$ cat src/rtl/salamander_stack_pkg.sv
// Shared types and sizing helpers for the call/return stack controller.
package salamander_stack_pkg;

    typedef enum logic [2:0] {
        ST_IDLE     = 3'd0,
        ST_PUSH     = 3'd1,
        ST_POP      = 3'd2,
        ST_POP_LAST = 3'd3,
        ST_FIN      = 3'd4
    } stack_ctrl_state_t;

    localparam int STACK_SIZE_DFLT = 4;
    localparam int STACK_CAPACITY  = (2 ** STACK_SIZE_DFLT) - 1;

    // Number of stack words that make up one return-address frame.
    function automatic int nibbles(input int pc_width, input int data_size);
        return pc_width / data_size;
    endfunction

    // One address is reserved by the STACK, so usable capacity is 2**size-1 words.
    function automatic int stack_capacity(input int stack_size);
        return (2 ** stack_size) - 1;
    endfunction

endpackage

$ cat src/rtl/stack_call_ctrl.sv
// Call/return sequencer: splits a return address into stack words on CALL,
// reassembles it on RET, and guards the STACK against overflow/underflow.
module stack_call_ctrl
    import salamander_stack_pkg::*;
#(
    parameter int DATA_SIZE  = 4,
    parameter int STACK_SIZE = 4,
    parameter int PC_WIDTH   = 8
) (
    input  logic                  CLK,
    input  logic                  RSTN,
    input  logic                  CALL_REQ,
    input  logic                  RET_REQ,
    input  logic [PC_WIDTH-1:0]   PC_IN,
    input  logic                  ERR_CLR,
    output logic [PC_WIDTH-1:0]   RET_PC,
    output logic                  BUSY,
    output logic                  DONE,
    output logic                  OVF_ERR,
    output logic                  UNF_ERR,
    output logic                  SYNC_ERR,
    output logic [STACK_SIZE-1:0] FRAMES,
    output logic                  STK_W,
    output logic                  STK_R,
    output logic [DATA_SIZE-1:0]  STK_DATA_WR,
    input  logic [DATA_SIZE-1:0]  STK_DATA_RD,
    input  logic                  STK_FULL,
    input  logic                  STK_EMPTY
);

    localparam int NIB   = nibbles(PC_WIDTH, DATA_SIZE);
    localparam int CAP   = stack_capacity(STACK_SIZE);
    localparam int IDX_W = (NIB > 1) ? $clog2(NIB) : 1;
    localparam int OCC_W = STACK_SIZE + 1;

    localparam logic [OCC_W-1:0] NIB_OCC  = OCC_W'(NIB);
    localparam logic [OCC_W-1:0] CAP_OCC  = OCC_W'(CAP);
    localparam logic [OCC_W-1:0] OCC_ONE  = OCC_W'(1);
    localparam logic [OCC_W-1:0] OCC_ZERO = OCC_W'(0);
    localparam logic [IDX_W-1:0] IDX_LAST = IDX_W'(NIB - 1);
    localparam logic [IDX_W-1:0] IDX_ZERO = IDX_W'(0);
    localparam logic [IDX_W-1:0] IDX_ONE  = IDX_W'(1);

    stack_ctrl_state_t     state_q;
    logic [OCC_W-1:0]      occ_q;
    logic [STACK_SIZE-1:0] frames_q;
    logic [IDX_W-1:0]      idx_q;
    logic [PC_WIDTH-1:0]   pc_q;
    logic [PC_WIDTH-1:0]   asm_q;
    logic [PC_WIDTH-1:0]   ret_pc_q;
    logic [DATA_SIZE-1:0]  stk_data_wr_q;
    logic                  stk_w_q;
    logic                  stk_r_q;
    logic                  busy_q;
    logic                  done_q;
    logic                  ovf_q;
    logic                  unf_q;
    logic                  sync_q;

    logic call_go_s;
    logic ret_go_s;
    logic call_fit_s;
    logic ret_fit_s;
    logic sync_set_s;
    logic ovf_d;
    logic unf_d;
    logic sync_d;

    // Request arbitration, capacity checks and sticky-flag next state (a new error beats ERR_CLR).
    always_comb begin
        call_go_s  = (state_q == ST_IDLE) && CALL_REQ;
        ret_go_s   = (state_q == ST_IDLE) && !CALL_REQ && RET_REQ;
        call_fit_s = (occ_q + NIB_OCC) <= CAP_OCC;
        ret_fit_s  = occ_q >= NIB_OCC;
        if (state_q == ST_IDLE) begin
            sync_set_s = (STK_EMPTY != (occ_q == OCC_ZERO)) || (STK_FULL != (occ_q == CAP_OCC));
        end else begin
            sync_set_s = 1'b0;
        end
        ovf_d  = (call_go_s && !call_fit_s) || (ovf_q && !ERR_CLR);
        unf_d  = (ret_go_s && !ret_fit_s) || (unf_q && !ERR_CLR);
        sync_d = sync_set_s || (sync_q && !ERR_CLR);
    end

    // Sequencer FSM: owns stack strobes, occupancy, frame count and the returned address.
    always_ff @(posedge CLK or negedge RSTN) begin
        if (!RSTN) begin
            state_q       <= ST_IDLE;
            occ_q         <= OCC_ZERO;
            frames_q      <= STACK_SIZE'(0);
            idx_q         <= IDX_ZERO;
            pc_q          <= PC_WIDTH'(0);
            asm_q         <= PC_WIDTH'(0);
            ret_pc_q      <= PC_WIDTH'(0);
            stk_data_wr_q <= DATA_SIZE'(0);
            stk_w_q       <= 1'b0;
            stk_r_q       <= 1'b0;
            busy_q        <= 1'b0;
            done_q        <= 1'b0;
            ovf_q         <= 1'b0;
            unf_q         <= 1'b0;
            sync_q        <= 1'b0;
        end else begin
            ovf_q  <= ovf_d;
            unf_q  <= unf_d;
            sync_q <= sync_d;
            done_q <= 1'b0;
            case (state_q)
                ST_IDLE: begin
                    if (call_go_s && call_fit_s) begin
                        state_q       <= ST_PUSH;
                        busy_q        <= 1'b1;
                        stk_w_q       <= 1'b1;
                        pc_q          <= PC_IN;
                        stk_data_wr_q <= PC_IN[DATA_SIZE-1:0];
                        idx_q         <= IDX_ZERO;
                    end else if (ret_go_s && ret_fit_s) begin
                        state_q <= ST_POP;
                        busy_q  <= 1'b1;
                        stk_r_q <= 1'b1;
                        asm_q   <= PC_WIDTH'(0);
                        idx_q   <= IDX_ZERO;
                    end else if (call_go_s || ret_go_s) begin
                        // Rejected request: no stack access, just report completion.
                        state_q <= ST_FIN;
                        done_q  <= 1'b1;
                    end else begin
                        state_q <= ST_IDLE;
                    end
                end
                ST_PUSH: begin
                    occ_q <= occ_q + OCC_ONE;
                    if (idx_q == IDX_LAST) begin
                        state_q       <= ST_FIN;
                        stk_w_q       <= 1'b0;
                        stk_data_wr_q <= DATA_SIZE'(0);
                        busy_q        <= 1'b0;
                        done_q        <= 1'b1;
                        frames_q      <= frames_q + STACK_SIZE'(1);
                    end else begin
                        idx_q         <= idx_q + IDX_ONE;
                        stk_data_wr_q <= DATA_SIZE'(pc_q >> (DATA_SIZE * (int'(idx_q) + 1)));
                    end
                end
                ST_POP: begin
                    occ_q <= occ_q - OCC_ONE;
                    // Read data trails the R strobe by one cycle; most significant word arrives first.
                    if (idx_q != IDX_ZERO) begin
                        asm_q[(NIB - int'(idx_q)) * DATA_SIZE +: DATA_SIZE] <= STK_DATA_RD;
                    end
                    if (idx_q == IDX_LAST) begin
                        state_q <= ST_POP_LAST;
                        stk_r_q <= 1'b0;
                    end else begin
                        idx_q <= idx_q + IDX_ONE;
                    end
                end
                ST_POP_LAST: begin
                    state_q  <= ST_FIN;
                    ret_pc_q <= asm_q | PC_WIDTH'(STK_DATA_RD);
                    busy_q   <= 1'b0;
                    done_q   <= 1'b1;
                    frames_q <= frames_q - STACK_SIZE'(1);
                end
                ST_FIN: begin
                    state_q <= ST_IDLE;
                end
                default: begin
                    state_q       <= ST_IDLE;
                    stk_w_q       <= 1'b0;
                    stk_r_q       <= 1'b0;
                    stk_data_wr_q <= DATA_SIZE'(0);
                    busy_q        <= 1'b0;
                end
            endcase
        end
    end

    assign RET_PC      = ret_pc_q;
    assign BUSY        = busy_q;
    assign DONE        = done_q;
    assign OVF_ERR     = ovf_q;
    assign UNF_ERR     = unf_q;
    assign SYNC_ERR    = sync_q;
    assign FRAMES      = frames_q;
    assign STK_W       = stk_w_q;
    assign STK_R       = stk_r_q;
    assign STK_DATA_WR = stk_data_wr_q;

endmodule
$ cat config.mk
export PLATFORM = ihp-sg13g2
export DESIGN_NAME = stack_call_ctrl
export DESIGN_NICKNAME = d
export VERILOG_FILES = /design/src/rtl/salamander_stack_pkg.sv /design/src/rtl/stack_call_ctrl.sv
export SDC_FILE = /design/constraint.sdc
export NUM_CORES = 1
export LEC_CHECK = 0
export ABC_AREA = 1
export BUFFER_PORTS_ARGS = -buffer_cell sg13g2_buf_2
export CAP_MARGIN = 0
export CORE_MARGIN = 35
export CORE_UTILIZATION = 30
export CTS_CLUSTER_SIZE = 7
export DETAILED_ROUTE_END_ITERATION = 10
export MAX_ROUTING_LAYER = Metal4
export SLEW_MARGIN = 30
export SYNTH_ARGS = -nofsm -noshare
export SYNTH_HDL_FRONTEND = slang
export SYNTH_SLANG_ARGS = --single-unit
$ cat constraint.sdc
create_clock -name CLK -period 1.32 [get_ports CLK]
set_clock_uncertainty 0.15 [all_clocks]
set_input_delay 0.066 -clock CLK [delete_from_list [all_inputs] [get_ports CLK]]
set_output_delay 0.066 -clock CLK [all_outputs]
set_load 0.01 [all_outputs]
==> results of run 1 <==
## metrics by stage
| stage | setup slack, ns | std cells | util [%] |
|---|---|---|---|
| 2_1_floorplan | 0.2381 | 193 | - |
| 3_3_place_gp | 0.1156 | 244 | 35.48 |
| 3_5_place_dp | 0.07739 | 244 | 35.48 |
| 4_1_cts | 0.04442 | 271 | 39.40 |
| 5_1_grt | 0.009007 | 274 | 39.77 |
| 6_report | 0.06543 | 274 | 39.77 |
## timing repair
| action | CTS | global route |
|---|---|---|
| hold endpoints to repair | 25 | 1 |
| hold buffers | 18 | 1 |
| gates resized for setup | 0 | 2 |
| setup endpoints to repair | 0 | 1 |
| setup buffers | 0 | 2 |
## per-layer routing
| layer | routed length (um) | up-vias |
|---|---|---|
| Metal4 | 163 | 0 |
| Metal5 | 0 | - |
| Metal3 | 3186 | 27 |
| Metal2 | 3626 | 644 |
| Metal1 | - | 836 |
## state kept, by name (all words and copies together) (netlist names)
| signal | count |
|---|---|
| RET_PC | 8 |
| occ_q | 5 |
| FRAMES | 4 |
| STK_DATA_WR | 4 |
| asm_q | 4 |
| pc_q | 4 |
| state_q | 3 |
| BUSY | 1 |
| DONE | 1 |
| OVF_ERR | 1 |
| STK_R | 1 |
| STK_W | 1 |
| SYNC_ERR | 1 |
| UNF_ERR | 1 |
| idx_q | 1 |
## synth_stat cells
| cell | count | share of area (%) |
|---|---|---|
| sg13g2_a21oi_1 | 9 | 2.4 |
| sg13g2_a22oi_1 | 5 | 1.6 |
| sg13g2_buf_1 | 2 | 0.43 |
| sg13g2_buf_4 | 1 | 0.43 |
| sg13g2_dfrbpq_1 | 40 | 58 |
| sg13g2_inv_1 | 22 | 3.5 |
| sg13g2_mux2_1 | 8 | 4.3 |
| sg13g2_nand2_1 | 30 | 6.4 |
| sg13g2_nand2_2 | 5 | 1.6 |
| sg13g2_nand2b_1 | 3 | 0.80 |
| sg13g2_nand3_1 | 8 | 2.1 |
| sg13g2_nand3b_1 | 6 | 2.2 |
| sg13g2_nand4_1 | 4 | 1.3 |
| sg13g2_nor2_1 | 9 | 1.9 |
| sg13g2_nor2_2 | 3 | 0.96 |
| sg13g2_nor2b_1 | 5 | 1.3 |
| sg13g2_nor3_1 | 1 | 0.27 |
| sg13g2_nor3_2 | 1 | 0.48 |
| sg13g2_nor4_1 | 1 | 0.32 |
| sg13g2_o21ai_1 | 17 | 4.5 |
| sg13g2_xnor2_1 | 12 | 5.1 |
| sg13g2_xor2_1 | 1 | 0.43 |
## final timing paths
kind                               to  cells past startpoint        from
setup / recovery           state_q[2]                      6    CALL_REQ
hold / removal              FRAMES[3]                      1   FRAMES[3]
min in group asynchronous       STK_W                      2        RSTN
max in group asynchronous  state_q[0]                      3        RSTN
setup reg to reg             occ_q[3]                      9  state_q[2]
hold reg to reg             FRAMES[3]                      1   FRAMES[3]
## cell families (layout without fill, tap and decap cells)
group           Yosys count  count (layout)  synth area share (%)
mux                       8               8                 4.265
xor+xnor                 13              13                 5.544
simple gates             76              76                 19.72
flops                    40              40                 57.57
compound gates           31              31                 8.524
buf+inv                  25             106                 4.371
## report_power, final
| part | switching, mW | internal, mW |
|---|---|---|
| Clock | 0.266 | 0.250 |
| Sequential | 0.218 | 2.39 |
| Combinational | 0.817 | 0.735 |
| Total | 1.30 | 3.37 |
## cell type report
type | count | area [um2] | area share, %
clock buffer | 9 | 130.6 | 3.034
sequential | 40 | 1960 | 45.51
inverter | 22 | 119.8 | 2.781
multi-input combinational | 128 | 1295 | 30.09
timing repair buffer | 75 | 800.2 | 18.58
==> reports/results.tsv, run 1 <==
metric	value	unit
outcome	finished, final reports clean	
fp.dieH	176.5	um
max_fanout_violation_count	0	
numClockSinks	40	
wl_per_cell	25.46	um
postSynthAreaPerCell	17.64	um2
timing.final.crit_period	1.255	ns
fillers	680	
crit_required	1.27	ns
maxClockFrequency	0.7971	GHz
crit_type	in2reg	
global_route.usage.metal4	0	%
cp_cell_sequence	dlygate4sd3_1 -> buf_2 -> nor2b_1 -> dlygate4sd3_1 -> nand3b_1 -> nand3b_1	
power.leakage	432.7	nW
htreeDepth	3	
netlist_area	3404	um2
n_tap_cell	0	
final_min_period_over_clock_period	95.04	%
seq_area_frac_synth	57.57	%
yosysWarningCount	1	
cts_tree	built	
wirelength	6976	um
synth_seq_cells	40	
max_stage_delay	0.38	ns
power-per-cell-area	1086	nW/um2
worst_slew_pin_slew	0.2294	ns
worst_min_delay_path_class	reg2reg	
grt_start_max_net_pins	9	
end_kind	register	
cp_top_family	buffers and inverters	
drc	0	
drv_slew	0	
place.detailed.hpwl	5563	um
setup_viol_count_final	0	
worstPathArrival	1.20	ns
gpl.final_weighted_congestion	0.5998	
postRouteAntennaNets	0	
detailedRoute.firstPassIterationCount	4	
synthesis.instances	193	
numCtsBuffers	9	
clk-insertion-delay-late	0.23	ns
cts.clk_slew.worst_paths	0.04	ns
route.vias.total	1507	
antenna_found_initial	0	
post_synth_num_cell_types	22	
antennaDiodeCount	0	
rsz0062_at_grt	no	
initialDrtViolationCount	72	
path_max_fanout	3	
drive_gt1_share	22.26	%
startpoint_kind_of_the_worst_setup_timing_path	primary input	
syn-num-nets	212	
p_total	4.675	mW
globalRoute.busiestLayer	Metal2	
cp.buffers_inverters	3	
start_util	31.44	%
chipWidth	176.5	um
grt_use_total	4.292	%
core_area	10830	um2
floorplan.rows	27	
commonest_non_fill_non_tap_cell_in_the_layout	sg13g2_buf_2	
maxCapViolations	0	
avgViaCountPerCell	5.500	
nets	295	
max_slew_margin	90.85	%
timing.critical_path.slowest_stage_cell	sg13g2_dlygate4sd3_1	
timing_hold_violations_final	0	
r2r_slack	0.11	ns
clk_path_buf_depth	2	
grt.metal2_usage	7.609	%
die_area	31160	um2
first_pass_grt_wire_length	10730	um
clock_tree.root_cell	sg13g2_buf_4	
globalRoutemetal3Util	5.063	%
final_cell_mix	42 x sg13g2_buf_2, 40 x sg13g2_dfrbpq_1, 30 x sg13g2_nand2_1, 22 x sg13g2_inv_1, 19 x sg13g2_dlygate4sd3_1	
grt_overflow	0	
fin_area	4306	um2
hold_slack	0.1290	ns
top_level_ports	42	
first_global_vias	1630	
syn_to_final_growth	26.49	%
placement.io_buffers	41	
irDropWorstVdd	12.81	mV
placed_area	3841	um2
totalNegativeSetupSlack	0	ns
No activity file was read; power rests on OpenSTA's default activity.
==> inputs of run 2 (changes only) <==
CORE_ASPECT_RATIO = 0.9   (was not set)
==> run 2 against run 1 <==
  * Sequential share of layout area up 0.22 points
  * Maximum frequency rose by 2.0%
  * Utilization is 0.81 points higher
  * First-iteration DRC count down 57%
  * Critical path depth fell by 1
  * Sequential power is essentially flat
  * Via count about the same
  * Combinational power about the same
  * Largest power group unchanged
  * Die area about the same
  * Global-route usage barely moved
  * Clock power shrank 2%
  * Cell count stayed put
  * Critical endpoint is now pc_q[5]
==> reports/results.tsv, run 2 (synthesized netlist as in run 1, its figures left out) <==
metric	value	unit
final_instance_count_excl_fillers	274	
worstPathArrival	1.19	ns
nets	295	
detailedRoute.firstPassIterationCount	4	
gpl.final_weighted_congestion	0.6204	
antennaDiodeCount	0	
htreeDepth	3	
drv_slew	0	
clk-insertion-delay-late	0.23	ns
maxCapViolations	0	
cp_top_family	simple AND/OR/NAND/NOR gates	
worstHoldPathCells	1	
min_to	FRAMES[3]	
path_max_fanout	6	
floorplan.rows	25	
max_stage_delay	0.22	ns
end_kind	register	
route.vias.total	1506	
timing_hold_violations_final	0	
die_area	31180	um2
pre_cts_ws	0.08488	ns
drc	0	
clk_path_buf_depth	2	
timing.critical_path.slowest_stage_cell	sg13g2_dfrbpq_2	
cp.buffers_inverters	1	
power.leakage	417.2	nW
wl_metal2	3198	um
antenna_found_initial	0	
drive_gt1_share	21.90	%
route.metal4.wl	43	um
first_pass_grt_wire_length	10610	um
syn_to_final_growth	26.01	%
worst_min_delay_path_class	reg2reg	
fin_ws	0.08956	ns
n_tap_cell	0	
grt_overflow	0	
chipWidth	182.3	um
max_slew_margin	91.01	%
numClockSinks	40	
cp_cell_sequence	nand3_1 -> xnor2_1 -> nand3_1 -> buf_1 -> mux2_1	
max_fanout_violation_count	0	
power-per-cell-area	1088	nW/um2
totalNegativeSetupSlack	0	ns
placement.io_buffers	41	
largest_register_ffs	8	
cts_tree	built	
r2r_slack	0.09	ns
crit_top_cell	sg13g2_nand3_1	
crit_required	1.28	ns
numPlacedInstances	244	
core_area	10570	um2
first_global_vias	1634	
grt_use_total	4.271	%
final_cell_mix	41 x sg13g2_buf_2, 39 x sg13g2_dfrbpq_1, 30 x sg13g2_nand2_1, 22 x sg13g2_inv_1, 18 x sg13g2_dlygate4sd3_1	
wirelength	6965	um
rsz0062_at_grt	no	
routed-wl-metal3	3723	um
crit_type	reg2reg	
cts.clk_slew.worst_paths	0.05	ns
clock_tree.root_cell	sg13g2_buf_4	
worst_slew_pin_slew	0.2255	ns
outcome	finished, final reports clean	
worst_r2r_endpoint	pc_q[5]	
fp.dieH	171.1	um
maxClockFrequency	0.8127	GHz
setup_viol_count_final	0	
place.detailed.hpwl	5557	um
grt_start_max_net_pins	9	
avgViaCountPerCell	5.496	
top_level_ports	42	
fillers	663	
initialDrtViolationCount	31	
fin_area	4289	um2
postRouteAntennaNets	0	
wl_per_cell	25.42	um
p_total	4.665	mW
startpoint_kind_of_the_worst_setup_timing_path	register	
final_min_period_over_clock_period	93.22	%
min-delay-start	FRAMES[3]	
irDropWorstVdd	8.886	mV
commonest_non_fill_non_tap_cell_in_the_layout	sg13g2_buf_2	
start_util	32.21	%
timing.reg2reg.worst_path_depth	5	
timing.critical_path.depth	5	
numCtsBuffers	9	
timing.final.crit_period	1.230	ns
worst_flop_to_flop_path_startpoint	occ_q[2]	
post-route-util	40.58	%
placed_area	3841	um2
hold_slack	0.1315	ns
run 2: cell count changes in the layout (fill, tap and decap cells not counted), sizes merged:
cell and change:
buf +1, dlygate4sd3 -1
run 2: layout make-up:
| type | count | area (um2) | share of cell area [%] |
|---|---|---|---|
| Clock buffer | 9 | 130.6 | 3.046 |
| Inverter | 22 | 119.8 | 2.792 |
| Sequential cell | 40 | 1961 | 45.73 |
| Timing Repair Buffer | 75 | 782.0 | 18.23 |
| Multi-Input combinational cell | 128 | 1295 | 30.20 |
run 2: what timing repair did:
item	4_1_cts	5_1_grt
setup buffers	0	3
setup endpoints to repair	0	10
resized for setup	0	1
hold buffers	18	0
hold endpoints to repair	25	0
run 2: worst max-delay path by stage:
stage	from	to	slack (ns)
4_1_cts	occ_q[2]	pc_q[5]	0.07
3_5_place_dp	occ_q[2]	pc_q[5]	0.08
6_report	occ_q[2]	pc_q[5]	0.09
2_1_floorplan	occ_q[2]	STK_DATA_WR[0]	0.24
5_1_grt	occ_q[1]	STK_DATA_WR[3]	0.02
3_3_place_gp	state_q[0]	FRAMES[3]	0.12
run 2: per-layer routing:
metal / part of all wire (%) / track usage (%)
Metal4: 0.62 / 0
Metal2: 46 / 6.026
Metal5: 0 / -
Metal3: 53 / 6.230
run 2: power by group:
group / internal [mW] / switching (mW)
Combinational: 0.728 / 0.816
Clock: 0.250 / 0.257
Sequential: 2.39 / 0.223
Total: 3.37 / 1.30
==> inputs of run 3 (changes only) <==
==> constraint.sdc (replaced) <==
create_clock -name CLK -period 1.55 [get_ports CLK]
set_clock_uncertainty 0.15 [all_clocks]
set_input_delay 0.155 -clock CLK [delete_from_list [all_inputs] [get_ports CLK]]
set_output_delay 0.155 -clock CLK [all_outputs]
set_load 0.01 [all_outputs]
==> run 3 against run 2 <==
  * Die area is the same
  * Sequential share of layout area increased by 1.4 points
  * Global-route usage fell by 0.073 points
  * Non-clock buffer count down 10
  * Count of clock-buffer cells in the layout did not move
  * Critical path depth rose by 5
  * Largest power group unchanged
==> reports/results.tsv, run 3 (synthesized netlist as in run 1, its figures left out) <==
metric	value	unit
numClockSinks	40	
crit_required	1.50	ns
worst_slew_pin_slew	0.2601	ns
worst_flop_to_flop_path_startpoint	state_q[2]	
wl_metal2	3227	um
grt_start_max_net_pins	9	
placement.io_buffers	41	
final_cell_mix	41 x sg13g2_buf_2, 40 x sg13g2_dfrbpq_1, 30 x sg13g2_nand2_1, 22 x sg13g2_inv_1, 17 x sg13g2_o21ai_1	
cts.clk_slew.worst_paths	0.04	ns
power.leakage	420.6	nW
outcome	finished, final reports clean	
grt_overflow	0	
maxClockFrequency	0.7588	GHz
clock_power_share	10.9	%
n_tap_cell	0	
worst_r2r_endpoint	occ_q[3]	
cts_tree	built	
crit_type	reg2reg	
syn_to_final_growth	22.23	%
htreeDepth	3	
fillers	671	
global_route.usage.metal4	0	%
antennaDiodeCount	0	
grt.metal2_usage	6.026	%
chipWidth	182.3	um
timing.final.crit_period	1.318	ns
floorplan.rows	25	
largest_register_ffs	8	
grt_use_total	4.198	%
max_slew_margin	89.63	%
timing_hold_violations_final	0	
drv_slew	0	
power.share.switching	27.78	%
setup_viol_count_final	0	
initialDrtViolationCount	39	
route.vias.total	1464	
antenna_found_initial	0	
power_frac_seq	56.4	%
globalRoutemetal3Util	6.043	%
core_area	10570	um2
r2r_slack	0.23	ns
drive_gt1_share	22.35	%
postRouteAntennaNets	0	
clock_tree.root_cell	sg13g2_buf_4	
route.metal4.wl	18	um
min_to	OVF_ERR	
commonest_non_fill_non_tap_cell_in_the_layout	sg13g2_buf_2	
avgViaCountPerCell	5.545	
detailedRoute.firstPassIterationCount	4	
fp.dieH	171.1	um
top_level_ports	42	
post-route-util	39.36	%
power-per-cell-area	946.9	nW/um2
wirelength	6921	um
irDropWorstVdd	12.39	mV
maxCapViolations	0	
startpoint_kind_of_the_worst_setup_timing_path	register	
first_global_vias	1559	
die_area	31180	um2
worstPathArrival	1.27	ns
internal-power	2.845	mW
worst_min_delay_path_class	in2reg	
gpl.final_weighted_congestion	0.6264	
clk_path_buf_depth	2	
max_fanout_violation_count	0	
routed-wl-metal3	3675	um
globalRoute.busiestLayer	Metal3	
clk-insertion-delay-late	0.22	ns
end_kind	register	
wl_per_cell	26.22	um
nets	285	
numCtsBuffers	9	
start_util	32.21	%
drc	0	
first_pass_grt_wire_length	10300	um
min-delay-start	CALL_REQ	
power.net_switching	1.094	mW
place.detailed.hpwl	5584	um
rsz0062_at_grt	no	
final_min_period_over_clock_period	85.02	%
timing.reg2reg.worst_path_depth	10	
totalNegativeSetupSlack	0	ns
post_cts.repair.setup_buffers	0	
path_max_fanout	7	
power.combinational.fraction	32.6	%
worstHoldPathCells	3	
## run 3: cell count changes in the layout (fill, tap and decap cells not counted), sizes merged
cell	before	now
buf	66	62
dlygate4sd3	18	12
## run 3: metrics by stage
stage          power, mW  setup WS (ns)  hold slack (ns)  instance area, um2  instances
6_report           3.939         0.2321          0.01260                4160        264
5_1_grt            4.193        0.07954         0.005805                4160        264
4_1_cts            3.992         0.2087         0.001576                4144        263
3_5_place_dp       3.535         0.2282           0.1241                3834        243
3_3_place_gp       3.521         0.2336           0.1241                3834        243
2_1_floorplan      3.079         0.4681          0.08603                3404        193
## run 3: power groups by stage
stage               clock [mW]  sequential [mW]  combinational [mW]
finish                   0.431             2.22                1.29
global route             0.477             2.26                1.45
CTS                      0.443             2.23                1.32
detailed placement           0             2.25                1.29
global placement             0             2.24                1.29
floorplan                    0             2.25               0.825
## run 3: final cells by class
| class | instances | area (um2) | area share [%] |
|---|---|---|---|
| Clock buffer | 9 | 130.6 | 3.140 |
| Timing Repair Buffer | 65 | 655.0 | 15.74 |
| Multi-Input combinational cell | 128 | 1295 | 31.14 |
| Sequential cell | 40 | 1960 | 47.10 |
| Inverter | 22 | 119.8 | 2.878 |
## run 3: critical path, cell delays in order (launching register included)
cell,delay [ns]
sg13g2_dfrbpq_1,0.22
sg13g2_nor2_1,0.06
sg13g2_nand2_2,0.06
sg13g2_buf_1,0.16
sg13g2_nand2_1,0.09
sg13g2_a21oi_1,0.12
sg13g2_nand2_1,0.09
sg13g2_nand2_1,0.04
sg13g2_nand2b_1,0.05
sg13g2_nor2b_1,0.08
sg13g2_nor2b_1,0.07
## run 3: timing repair
item | 4_1_cts | 5_1_grt
hold buffers | 11 | 1
hold endpoints to repair | 17 | 1
resized for setup | 0 | 0
## run 3: worst max-delay path by stage
stage,startpoint,to,slack [ns],cells past startpoint
3_3_place_gp,state_q[2],occ_q[3],0.23,10
5_1_grt,state_q[2],occ_q[3],0.08,10
4_1_cts,state_q[2],occ_q[3],0.21,10
2_1_floorplan,occ_q[2],STK_DATA_WR[0],0.47,7
6_report,state_q[2],occ_q[3],0.23,10
3_5_place_dp,state_q[2],occ_q[3],0.23,10
## run 3: layer usage
layer,up-vias,share of wire (%)
Metal5,-,0
Metal4,0,0.26
Metal3,7,53
Metal2,642,47
Metal1,815,-
